==> src/rtl/dac_update_sequencer.sv <==
// Shares the DACx0504 OPB write port among four channel requesters: SYNC/GAIN init, batched data writes, LDAC trigger.
// First write one cycle after REQ capture, then one write per WR_GAP cycles; no back-pressure, the gap counter paces the downstream FIFO.
module dac_update_sequencer #(
  parameter int          WR_GAP    = 256,
  parameter logic [15:0] INIT_GAIN = 16'h0000,
  parameter logic [15:0] SYNC_MASK = 16'h000F,
  parameter logic [15:0] TRIG_DATA = 16'h0010,
  parameter bit          AUTO_TRIG = 1'b1
) (
  input  logic        OPB_CLK,
  input  logic        OPB_RST,
  input  logic [3:0]  REQ,
  input  logic [63:0] REQ_DATA,
  output logic [3:0]  ACK,
  output logic        BUSY,
  output logic        INIT_DONE,
  output logic [31:0] M_ADDR,
  output logic [31:0] M_DI,
  output logic        M_WE,
  output logic        M_RE
);

  localparam int GW = $clog2(WR_GAP);

  typedef enum logic [2:0] {
    S_INIT_SYNC,
    S_INIT_GAIN,
    S_IDLE,
    S_WRITE,
    S_TRIG,
    S_GAP
  } state_t;

  state_t        state, state_n;
  logic [3:0]    snap, snap_n;
  logic [GW-1:0] gap_cnt;
  logic          gap_zero;
  logic          issued, issued_n;
  logic          run_q;
  logic          done_n;
  logic          we_n;
  logic [3:0]    ack_n;
  logic [3:0]    addr_q, addr_n;
  logic [15:0]   data_q, data_n;
  logic [1:0]    sel;

  assign gap_zero = (gap_cnt == '0);
  assign M_ADDR   = {28'h0, addr_q};
  assign M_DI     = {16'h0, data_q};
  assign M_RE     = 1'b0;

  always_comb begin
    state_n  = state;
    snap_n   = snap;
    issued_n = issued;
    done_n   = INIT_DONE;
    we_n     = 1'b0;
    ack_n    = 4'b0000;
    addr_n   = addr_q;
    data_n   = data_q;
    sel      = 2'd0;
    for (int i = 3; i >= 0; i--) begin
      if (snap[i]) sel = 2'(i);
    end

    case (state)
      // run_q delays the first write by one cycle after reset release
      S_INIT_SYNC: if (run_q) begin
        we_n    = 1'b1;
        addr_n  = 4'h2;
        data_n  = SYNC_MASK;
        state_n = S_INIT_GAIN;
      end
      S_INIT_GAIN: if (gap_zero) begin
        we_n    = 1'b1;
        addr_n  = 4'h4;
        data_n  = INIT_GAIN;
        state_n = S_GAP;
      end
      S_IDLE: if (INIT_DONE && (REQ != 4'b0000) && gap_zero) begin
        snap_n   = REQ;
        issued_n = 1'b0;
        state_n  = S_WRITE;
      end
      S_WRITE: begin
        if (snap == 4'b0000) begin
          if (issued && AUTO_TRIG) state_n = S_TRIG;
          else if (!gap_zero)      state_n = S_GAP;
          else                     state_n = S_IDLE;
        end else if (!REQ[sel]) begin
          snap_n[sel] = 1'b0;
        end else if (gap_zero) begin
          we_n        = 1'b1;
          ack_n[sel]  = 1'b1;
          addr_n      = {2'b10, sel};
          data_n      = REQ_DATA[{sel, 4'b0000} +: 16];
          snap_n[sel] = 1'b0;
          issued_n    = 1'b1;
        end
      end
      S_TRIG: if (gap_zero) begin
        we_n    = 1'b1;
        addr_n  = 4'h5;
        data_n  = TRIG_DATA;
        state_n = S_GAP;
      end
      S_GAP: if (gap_zero) begin
        state_n = S_IDLE;
        done_n  = 1'b1;
      end
      default: state_n = S_INIT_SYNC;
    endcase
  end

  always_ff @(posedge OPB_CLK) begin
    if (OPB_RST) begin
      state     <= S_INIT_SYNC;
      snap      <= 4'b0000;
      gap_cnt   <= '0;
      issued    <= 1'b0;
      run_q     <= 1'b0;
      INIT_DONE <= 1'b0;
      BUSY      <= 1'b0;
      M_WE      <= 1'b0;
      ACK       <= 4'b0000;
      addr_q    <= 4'h0;
      data_q    <= 16'h0000;
    end else begin
      state     <= state_n;
      snap      <= snap_n;
      issued    <= issued_n;
      run_q     <= 1'b1;
      INIT_DONE <= done_n;
      BUSY      <= (state_n != S_IDLE);
      M_WE      <= we_n;
      ACK       <= ack_n;
      addr_q    <= addr_n;
      data_q    <= data_n;
      if (we_n)           gap_cnt <= GW'(WR_GAP - 1);
      else if (!gap_zero) gap_cnt <= gap_cnt - GW'(1);
    end
  end

endmodule

==> config.mk <==
export PLATFORM = ihp-sg13g2
export DESIGN_NAME = dac_update_sequencer
export DESIGN_NICKNAME = d
export VERILOG_FILES = /design/src/rtl/dac_update_sequencer.sv
export SDC_FILE = /design/constraint.sdc
export NUM_CORES = 1
export LEC_CHECK = 0
export BUFFER_PORTS_ARGS = -buffer_cell sg13g2_buf_2
export CORE_ASPECT_RATIO = 0.7
export CORE_MARGIN = 25
export CORE_UTILIZATION = 49
export CTS_CLUSTER_SIZE = 4
export DETAILED_ROUTE_END_ITERATION = 8
export PLACE_DENSITY = 0.85
export SYNTH_ARGS = -nofsm -noshare
export SYNTH_HDL_FRONTEND = slang
export SYNTH_SLANG_ARGS = --single-unit
export TNS_END_PERCENT = 50
==> constraint.sdc <==
create_clock -name OPB_CLK -period 1.8 [get_ports OPB_CLK]
set_input_delay 0.27 -clock OPB_CLK [delete_from_list [all_inputs] [get_ports OPB_CLK]]
set_output_delay 0.27 -clock OPB_CLK [all_outputs]
set_load 0.03 [all_outputs]
* Word-level counts from Yosys, hierarchy flattened *
Index checks and enable logic that the tools add are counted.

storage, ports and cells
  register bits after elaboration = 44
  input bits = 70
  output and inout bits = 72
  word-level logic and storage cells = 98

cells by class
  $add $sub $neg = 1
  magnitude comparators = 2
  equality and inequality tests = 15
  shift operators = 1
  muxes and demuxes = 48
  bitwise gates (word level) = 5
  reduce and logical (&&, ||, !) cells = 15

operators with widths
  kind                                                                   count
  16-bit two-way mux                                                     6
  16-bit one-hot mux with 4 select lines                                 1
  64-bit by 7-bit indexed part select with 16-bit output                 1
  4-bit two-way mux                                                      10
  3-bit two-way mux                                                      7
  8-bit two-way mux                                                      2
  4-bit one-hot mux with 4 select lines                                  1
  3-bit one-hot mux with 5 select lines                                  1
  2-bit != test, second input constant                                   7
  1-bit two-way mux                                                      11
  8-bit logical NOT                                                      1
  2-bit two-way mux                                                      4
  4-bit one-hot mux with 2 select lines                                  1
  4-bit nonzero test                                                     2
  8-bit by 1-bit subtractor with 8-bit output, second input constant     1
  7-bit AND reduction                                                    1
  3-bit by 2-bit equality test with 1-bit output, second input constant  2
  3-bit equality test, second input constant                             2
  5-bit AND reduction                                                    1
  5-bit OR reduction                                                     1
  4-bit bitwise AND                                                      1
  4-bit logical NOT                                                      1
  4-bit NOT                                                              1
  4-bit AND reduction                                                    1
  other kinds (16)                                                       20

* Logic depth before layout (Yosys ltp) *
Gate-level depths: netlist of run 1.

  depth after elaboration = 14
  gate-level depth with buffers = 9
  mapped depth without buffers = 6

* Worst setup path before layout of run 1 *
OpenSTA, ideal clock, no wires.

  kind = reg2reg
  start = register snap[3]
  end = register ACK[0]
  library setup time = 0.118 ns
  arrival = 1.237 ns
  required time = 1.682 ns
  slack = 0.444 ns
  cell stages (with the launch flop) = 7
  buffers on the path = 1
  clock period less this slack = 1.356 ns
  path through = dfrbpq_1 -> nor2b_2 -> and2_1 -> a221oi_1 -> nor4_2 -> buf_8 -> and3_1

on the way
  cells in the longest elaborated chain, start to end = 8
  elaborated cells between the ends (all ways) = 14
  classes of those cells = 2 x order compare; 8 x mux; 1 x bitwise; 3 x reduce/logical

ends and longest elaborated chain
  what                                                                                         line    source
  start: declaration                                                                           35      logic [3:0] snap, snap_n;
  start signal: assignment                                                                     130     snap <= snap_n;
  2-bit two-way mux (4 in series)                                                              63      if (snap[i]) sel = 2'(i);
  2-bit by 3-bit < comparator with 1-bit output (implied by the code) (tied with other cells)  94      ack_n[sel] = 1'b1;
  1-bit logical AND (implied by the code) / 1-bit two-way mux (equally long branches)          94, 90
  1-bit two-way mux (implied by the code) / 1-bit NOT (equally long branches)                  n/a
  1-bit demux with 2-bit select / 5-bit OR reduction (equally long branches)                   n/a
  end signal: assignment                                                                       136     ACK <= ack_n;
  end: declaration                                                                             14      output logic [3:0] ACK,

Parallel ways exist; a longest one is shown, timed or not. The select of a mux whose other input is x is not followed.
A chain may end at the register's enable or synchronous reset.

* Worst setup path in the final report of run 1 *
  start = register snap[0]
  end = register data_q[15]

on the way
  cells in the longest elaborated chain, start to end = 6
  elaborated cells between the ends (all ways) = 12
  classes of those cells = 2 x eq/ne; 1 x shift; 7 x mux; 2 x reduce/logical

ends and longest elaborated chain
  what                                                    line  source
  2-bit two-way mux                                       63
  64-bit by 7-bit indexed part select with 16-bit output  96    data_n = REQ_DATA[{sel, 4'b0000} +: 16];
  16-bit two-way mux                                      92    end else if (gap_zero) begin
  16-bit two-way mux                                      90    end else if (!REQ[sel]) begin
  16-bit two-way mux                                      86    if (snap == 4'b0000) begin
  16-bit one-hot mux with 4 select lines                  66    case (state)
  end signal: assignment                                  138   data_q <= data_n;
  end: declaration                                        44    logic [15:0] data_q, data_n;

Parallel ways exist; a longest one is shown, timed or not. The select of a mux whose other input is x is not followed.

==> results.cfg, run 1 <==
[status]
outcome = finished clean

[sta]
worstMarginPinSlew_ns = 0.400
setup_violations = 0
fmax_mhz = 621
hold_viol_final = 0
maxSlewViolCount = 0
grt_setup_unrepaired = no
max-slew-margin-rel_pct = 84.0
period_minus_slack_ns = 1.61
finalSetupTns_ns = 0
layout_worst_path_cycle_share_pct = 89.5
setup_slack_ns = 0.189
whs_ns = 0.216
drv_fanout = 0
finClkSkew_ns = 0.00675

[logic_synthesis]
synth.area.top_cells = dfrbpq_1 43%, buf_1 8.9%, a22oi_1 7.6%, a21oi_1 6.2%, o21ai_1 6.0%
yosysWarningCount = 1
synth_common_cells = 61 x buf_1, 44 x dfrbpq_1, 35 x a22oi_1
synthCells = 358
netlist.area_leader.share_pct = 43.1
netlist.top_cell.by_area = dfrbpq_1
synth_most_common_cell = buf_1
syn_area_per_cell_um2 = 14.0
ys_ff_latch = 44
syn_area_mm2 = 0.00500
ys_types = 32
ys_seq_area_share_pct = 43.1
synth-main-ff-cell = dfrbpq_1

[routing]
drt-initial-drc-count = 195
vias_per_cell = 5.45
drtPass1Iterations = 4
ant_nets = 0
routed_wl_um = 14000
routedWlPerCell_um = 26.8
remaining_drc_errors = 0
num_vias = 2855

[floorplanning]
die_y_um = 135
ioPinCount = 142
tap_cells = 0
initial_core_util_pct = 52.5
coreArea_mm2 = 0.00953
rows = 21
die_width_um = 171
die_area_mm2 = 0.0230

[power_and_ir_drop]
p_sw_mw = 0.448
finalPower_mw = 2.13
comb_power_share_pct = 14.6
peakVddDrop_uv = 3940
p_per_area_mw_per_mm2 = 331
switching_share_pct = 21.1
p_clk_share_pct = 19.5
power.leakage_nw = 225
p_int_mw = 1.68
pwr-share-seq_pct = 65.9

[worst_setup_path]
cp_slowest_cell = dfrbpq_1
cp_max_fo = 8
crit_top_cell = buf_1
critPathMaxStageDelay_ns = 0.24
cp-start-kind = flip-flop
path_cells = nor2_1 -> and2_1 -> a221oi_1 -> buf_1 -> nor4_2 -> buf_1 -> buf_1 -> nand2_1 -> a21oi_1
crit_path_end_kind = flip-flop
cp_data_required_time_ns = 1.90
cp.arrival_ns = 1.71
critPathKind = flip-flop to flip-flop

[global_routing]
grt_pass1_wl_um = 20500
antenna_found_initial = 0
grt_use_total_pct = 8.13
grt.overflow.total = 0
grt_pass1_vias = 3048
grt_max_degree = 9

[finish]
design_area_mm2 = 0.00642
syn_to_final_growth_pct = 28.3
nNetsFinal = 592
diodes = 0
drive_gt1_share_pct = 21.0

[worst_hold_path]
hp-class = input port to flip-flop

[clock_network]
clkTransAtPathRegs_ns = 0.05
insertion_delay_ns = 0.23
cts_made_buffers = 9
cts_hold_buf = 0
cts_sinks = 44
htreeDepth = 3
root_buffer = buf_4
cts_buffer_depth = 2
cts_tree = done

[placed_design]
dp_hpwl_um = 11900
io_buffers = 96
place_congestion = 0.573
placed_cell_area_mm2 = 0.00624
post-place-ws_ns = 0.164

[job]
drv_cap = 0
routing by layer:
| layer | vias up | global-route usage, % | routed length (um) |
|---|---|---|---|
| Metal5 | - | 0 | 0 |
| Metal4 | 0 | 0.238 | 369 |
| Metal3 | 64 | 13.6 | 6460 |
| Metal2 | 1306 | 19.3 | 7200 |
| Metal1 | 1485 | - | - |
final cells by class:
class,count,area [um2]
fillers,487,3110
clock buffers,9,131
tie cells,89,646
clock inverters,4,21.8
multi-input cells,232,2250
flip-flops and latches,44,2160
inverters,13,70.8
repair buffers,133,1140
critical path, delay by kind of cell, from the launching register on:
| kind | cells | cell delay, ns |
|---|---|---|
| flip-flops | 1 | 0.24 |
| buffers and inverters | 3 | 0.52 |
| AO/OA/AOI/OAI | 2 | 0.22 |
| AND/OR/NAND/NOR | 4 | 0.52 |
cell families (layout without fill, tap and decap cells):
logic type             Yosys count  after routing  synth area share (%)
XOR/XNOR                         2              2                 0.581
buffers and inverters           80            159                  11.8
AO/OA/AOI/OAI                  106            106                  20.9
flip-flops                      44             44                  43.1
other                            2             89                 0.290
AND/OR/NAND/NOR                119            119                  21.5
multiplexers                     5              5                  1.82
power groups by stage:
stage	registers [mW]	clock network, mW	logic, mW
floorplan	1.42	0	0.206
global placement	1.41	0	0.292
detailed placement	1.42	0	0.297
CTS	1.40	0.425	0.298
global route	1.40	0.464	0.342
finish	1.40	0.415	0.311
cells in the final DEF, fill, tap and decap left out, drive strengths merged, types with 6 or more instances in the layout:
| cell | count |
|---|---|
| buf | 142 |
| tielo | 45 |
| dfrbpq | 44 |
| tiehi | 44 |
| a22oi | 35 |
| a21oi | 34 |
| o21ai | 33 |
| nand2 | 26 |
| nor2 | 22 |
| inv | 17 |
| nor2b | 16 |
| nand3 | 12 |
| and2 | 10 |
| nor4 | 9 |
| nand2b | 6 |
registers in the layout (all words and copies together) (netlist names):
name,count
data_q,16
gap_cnt,8
ACK,4
addr_q,4
snap,4
state,3
BUSY,1
INIT_DONE,1
M_WE,1
issued,1
run_q,1
final timing paths:
check | start | depth (start not counted) | slack, ns | to
worst min register to register | addr_q[3] | 2 | 0.31 | addr_q[3]
worst min-delay path | OPB_RST | 2 | 0.22 | snap[0]
worst max register to register | snap[0] | 9 | 0.19 | data_q[15]
worst max-delay path | snap[0] | 9 | 0.19 | data_q[15]
per-stage QoR:
stage	cells	utilization [%]
final	524	67.4
after global routing	524	67.4
after CTS	522	67.1
after detailed placement	509	65.5
after global placement	509	65.5
after floorplan	445	-
repair_timing:
action                                  4_1_cts  5_1_grt
setup buffers                                 0        2
gates resized for setup                       0        1
endpoints found under the setup margin        0        4
No activity file was read; power rests on OpenSTA's default activity.
==> run 2: changes to the inputs <==
==> constraint.sdc (replaced) <==
create_clock -name OPB_CLK -period 1.8 [get_ports OPB_CLK]
set_input_delay 0.36 -clock OPB_CLK [delete_from_list [all_inputs] [get_ports OPB_CLK]]
set_output_delay 0.36 -clock OPB_CLK [all_outputs]
set_load 0.03 [all_outputs]
==> run 2 against run 1 <==
Against the previous run:
- worst hold slack improved by 0.084 ns
- sequential cell count unchanged
- global-route usage decreased by 0.21 points
- non-clock buffer count decreased by 5
- utilization decreased by 0.46 points
- register-to-register slack got worse by 0.02 ns
- via count decreased by 2.7%
- total power about the same
- clock skew decreased by 0.0027 ns
- routed wire length decreased by 0.68%
- clock power about the same
- highest routed layer is now Metal5
- setup slack got worse by 0.021 ns
==> results.cfg, run 2 (synthesis results as in run 1) <==
[global_routing]
grt_max_degree = 9
antenna_found_initial = 0
grt_pass1_vias = 2938
grt.overflow.total = 0
grt_pass1_wl_um = 20100
grt_use_total_pct = 7.93

[power_and_ir_drop]
peakVddDrop_uv = 4770
p_clk_share_pct = 19.6
comb_power_share_pct = 14.5
pwr-share-seq_pct = 65.9
p_sw_mw = 0.448
p_int_mw = 1.68
p_per_area_mw_per_mm2 = 333
power.leakage_nw = 223
switching_share_pct = 21.1

[placed_design]
dp_hpwl_um = 11900
place_congestion = 0.572
io_buffers = 96
post-place-ws_ns = 0.178

[worst_setup_path]
r2r-start = gap_cnt[4]
rr_worst_depth = 6
cp.buffers_inverters = 1
critPathKind = flip-flop to flip-flop
path_delay_family = simple AND/OR/NAND/NOR gates
cp_data_required_time_ns = 1.90
path_cells = nor4_1 -> and4_1 -> nor2_1 -> and2_1 -> buf_1 -> a21oi_1
startpoint = gap_cnt[4]
cp.arrival_ns = 1.74
cp_max_fo = 7
critPathMaxStageDelay_ns = 0.38
crit_path_end_kind = flip-flop
setup.worst_path.end = gap_cnt[3]
r2r_end = gap_cnt[3]
crit_cells = 6
cp_slowest_cell = nor4_1
cp-start-kind = flip-flop
ff2ff_setup_slack_ns = 0.17

[finish]
syn_to_final_growth_pct = 27.5
largest_reg_flops = 16
multi_input_area_mm2 = 0.00224
final_cell_mix = 98 x buf_2, 45 x tielo, 44 x dfrbpq_1, 44 x tiehi, 35 x a22oi_1
diodes = 0
reg_top3 = data_q (16), gap_cnt (8)
seqCellArea_mm2 = 0.00216
final_common_cell = buf_2
drive_gt1_share_pct = 21.4
n_fill_cell = 500
fin_util_pct = 66.9
nNetsFinal = 587
largest_register = data_q

[clock_network]
cts_made_buffers = 9
post_cts_resized = 0
root_buffer = buf_4
postCtsSetupRepairBufs = 0
clkTransAtPathRegs_ns = 0.04
htreeDepth = 3
cts_sinks = 44
cts_hold_buf = 0
insertion_delay_ns = 0.23
cts_buffer_depth = 2
cts_tree = done

[sta]
finalSetupTns_ns = 0
setup_violations = 0
grt_setup_unrepaired = no
finClkSkew_ns = 0.00408
max-slew-margin-rel_pct = 83.6
setup_slack_ns = 0.167
drv_fanout = 0
maxSlewViolCount = 0
hold_viol_final = 0
period_minus_slack_ns = 1.63
layout_worst_path_cycle_share_pct = 90.7
worstMarginPinSlew_ns = 0.410
fmax_mhz = 612

[routing]
num_vias = 2778
routedWlPerCell_um = 26.8
remaining_drc_errors = 0
drtPass1Iterations = 4
routed_wl_um = 13900
drt-initial-drc-count = 132
vias_per_cell = 5.35
wl_metal4_um = 209
wl_metal2_um = 7300
wl_metal3_um = 6390
ant_nets = 0

[floorplanning]
die_y_um = 135
die_width_um = 171
die_area_mm2 = 0.0230
initial_core_util_pct = 52.5
ioPinCount = 142
tap_cells = 0
rows = 21
coreArea_mm2 = 0.00953

[worst_hold_path]
hp-class = flip-flop to flip-flop

[status]
outcome = finished clean

[job]
drv_cap = 0
==> run 2: power groups by stage <==
stage	registers, mW	logic (mW)	clock network (mW)
after floorplan	1.42	0.206	0
after global placement	1.41	0.291	0
after detailed placement	1.42	0.298	0
after CTS	1.40	0.299	0.423
after global routing	1.40	0.339	0.464
final	1.40	0.309	0.416
==> run 2: worst min-delay path by stage <==
| stage | end | cells after the start | start |
|---|---|---|---|
| global route | snap[0] | 3 | REQ[0] |
| CTS | snap[1] | 3 | REQ[1] |
| global placement | data_q[0] | 2 | data_q[0] |
| floorplan | snap[3] | 2 | snap[3] |
| detailed placement | data_q[1] | 2 | data_q[1] |
| finish | data_q[1] | 2 | data_q[1] |
==> run 2: through the flow <==
stage	std cells	cell area [um2]	hold WS [ns]	total power, mW
floorplan	445	5630	0.299	1.63
global placement	506	6220	0.289	1.70
detailed placement	506	6220	0.290	1.71
CTS	519	6370	0.298	2.12
global route	519	6370	0.288	2.20
finish	519	6370	0.300	2.12
==> run 2: area by class of cell <==
| class | instances | share of cell area [%] |
|---|---|---|
| multi-input combinational | 232 | 35.2 |
| tie | 89 | 10.1 |
| inverter | 13 | 1.11 |
| clock inverter | 4 | 0.342 |
| clock buffer | 9 | 2.05 |
| sequential | 44 | 33.8 |
| timing repair buffer | 128 | 17.4 |
==> run 2: worst reg2reg max path: stages (launching register included) <==
cell and delay [ns]:
dfrbpq_1 0.21, nor4_1 0.38, and4_1 0.34, nor2_1 0.17, and2_1 0.17, buf_1 0.14
a21oi_1 0.09
==> run 2: metal layers <==
metal / vias up / share of wire [%] / GRT usage [%]
Metal1: 1470 / - / -
Metal5: - / 0.19 / 0.0619
Metal4: 4 / 1.5 / 0
Metal2: 1254 / 52 / 18.8
Metal3: 50 / 46 / 13.4
==> run 3: changes to the inputs <==
--- a/config.mk
+++ b/config.mk
@@ -9,9 +9,11 @@
 export CORE_ASPECT_RATIO = 0.7
 export CORE_MARGIN = 25
 export CORE_UTILIZATION = 49
+export CTS_CLUSTER_DIAMETER = 200
 export CTS_CLUSTER_SIZE = 4
 export DETAILED_ROUTE_END_ITERATION = 8
 export PLACE_DENSITY = 0.85
+export RECOVER_POWER = 50
 export SYNTH_ARGS = -nofsm -noshare
 export SYNTH_HDL_FRONTEND = slang
 export SYNTH_SLANG_ARGS = --single-unit
==> run 3 against run 2 <==
Against the previous run:
- count of clock-buffer cells in the layout is the same
- design area down 0.80%
- highest routed layer unchanged
- clock skew up 0.00068 ns
- register-to-register slack is essentially flat
- combinational power fell by 1%
- total power is 0.25% lower
- critical path type unchanged
- die area did not move
- routed wire length decreased by 0.20%
- utilization is 0.53 points lower
- sequential power barely moved
- setup slack gained 0.011 ns
- via count unchanged
==> results.cfg, run 3 (synthesis results as in run 1) <==
[status]
outcome = finished clean

[power_and_ir_drop]
power.leakage_nw = 223
peakVddDrop_uv = 4700
p_per_area_mw_per_mm2 = 335
comb_power_share_pct = 14.4
p_sw_mw = 0.447
p_clk_share_pct = 19.6
switching_share_pct = 21.1
p_int_mw = 1.67
pwr-share-seq_pct = 66.0

[routing]
ant_nets = 0
num_vias = 2778
drt-initial-drc-count = 126
remaining_drc_errors = 0
drtPass1Iterations = 4
vias_per_cell = 5.35
routed_wl_um = 13900
routedWlPerCell_um = 26.8

[finish]
largest_register = data_q
drive_gt1_share_pct = 16.0
syn_to_final_growth_pct = 26.5
diodes = 0
largest_reg_flops = 16
final_common_cell = buf_2
nNetsFinal = 587
final_cell_mix = 70 x buf_2, 58 x buf_1, 45 x tielo
reg_top3 = data_q (16), gap_cnt (8)
final_cells = 519
n_fill_cell = 511

[floorplanning]
die_area_mm2 = 0.0230
die_y_um = 135
ioPinCount = 142
coreArea_mm2 = 0.00953
initial_core_util_pct = 52.5
tap_cells = 0
die_width_um = 171
rows = 21

[placed_design]
dp.cells = 506
dp_hpwl_um = 11900
place_congestion = 0.572
io_buffers = 96

[worst_hold_path]
hp-class = flip-flop to flip-flop

[global_routing]
antenna_found_initial = 0
grt_pass1_wl_um = 20100
grt_use_total_pct = 7.93
top_usage_layer = Metal2
grt.overflow.total = 0
use_metal4_pct = 0
grt_pass1_vias = 2938
grt_max_degree = 9
grt_util_metal2_pct = 18.8
metal3_usage_pct = 13.4

[sta]
layout_worst_path_cycle_share_pct = 90.1
hold_viol_final = 0
grt_setup_unrepaired = no
finClkSkew_ns = 0.00476
max-slew-margin-rel_pct = 84.1
worstMarginPinSlew_ns = 0.398
maxSlewViolCount = 0
drv_fanout = 0
finalSetupTns_ns = 0
period_minus_slack_ns = 1.62
fmax_mhz = 616
setup_violations = 0

[clock_network]
clkTransAtPathRegs_ns = 0.04
htreeDepth = 3
cts_sinks = 44
cts_hold_buf = 0
insertion_delay_ns = 0.23
root_buffer = buf_4
cts_made_buffers = 9
cts_buffer_depth = 2
cts_tree = done
post_cts_resized = 0
postCtsSetupRepairBufs = 0

[worst_setup_path]
cp_data_required_time_ns = 1.90
crit_path_end_kind = flip-flop
critPathKind = flip-flop to flip-flop
cp_max_fo = 7
cp-start-kind = flip-flop
cp.arrival_ns = 1.72

[job]
drv_cap = 0
run 3: changes by cell type in the layout (fill, tap and decap cells not counted):
cell	change
buf_2	-28
buf_1	+28
run 3: power by group through the flow:
stage | sequential [mW] | combinational (mW) | clock, mW
after floorplan | 1.42 | 0.206 | 0
after global placement | 1.41 | 0.291 | 0
after detailed placement | 1.42 | 0.298 | 0
after CTS | 1.40 | 0.299 | 0.423
after global routing | 1.40 | 0.335 | 0.464
final | 1.40 | 0.305 | 0.415
run 3: final cells by class:
cell class / instances / area, um2 / area share, %
timing repair buffer: 128 / 1060 / 16.7
tie: 89 / 646 / 10.2
inverter: 13 / 70.8 / 1.12
multi-input combinational: 232 / 2240 / 35.4
clock inverter: 4 / 21.8 / 0.344
sequential: 44 / 2160 / 34.1
clock buffer: 9 / 131 / 2.07
run 3: critical path, stage by stage (launching register included):
cell and delay [ns]:
dfrbpq_1 0.21, nor4_1 0.37, and4_1 0.34, nor2_1 0.17, and2_1 0.17, buf_1 0.14, a21oi_1 0.09
run 3: metal layers:
metal / vias to the layer above / routed length [um]
Metal2: 1254 / 7230
Metal4: 2 / 259
Metal3: 50 / 6380
Metal5: - / 23
Metal1: 1472 / -
run 3: through the flow:
stage | worst slack [ns] | utilization [%] | total power [mW] | area [um2] | hold WS [ns]
detailed placement | 0.178 | 65.3 | 1.71 | 6220 | 0.290
floorplan | 0.405 | - | 1.63 | 5630 | 0.299
finish | 0.178 | 66.4 | 2.12 | 6320 | 0.297
global route | 0.000731 | 66.4 | 2.20 | 6320 | 0.288
CTS | 0.160 | 66.9 | 2.12 | 6370 | 0.298
global placement | 0.246 | 65.3 | 1.70 | 6220 | 0.289
run 3: path summary, 6_finish.rpt:
kind | startpoint | to | slack (ns) | depth (start not counted)
max | gap_cnt[4] | gap_cnt[3] | 0.18 | 6
min | data_q[1] | data_q[1] | 0.30 | 2
max reg2reg | gap_cnt[4] | gap_cnt[3] | 0.18 | 6
min reg2reg | data_q[1] | data_q[1] | 0.30 | 2
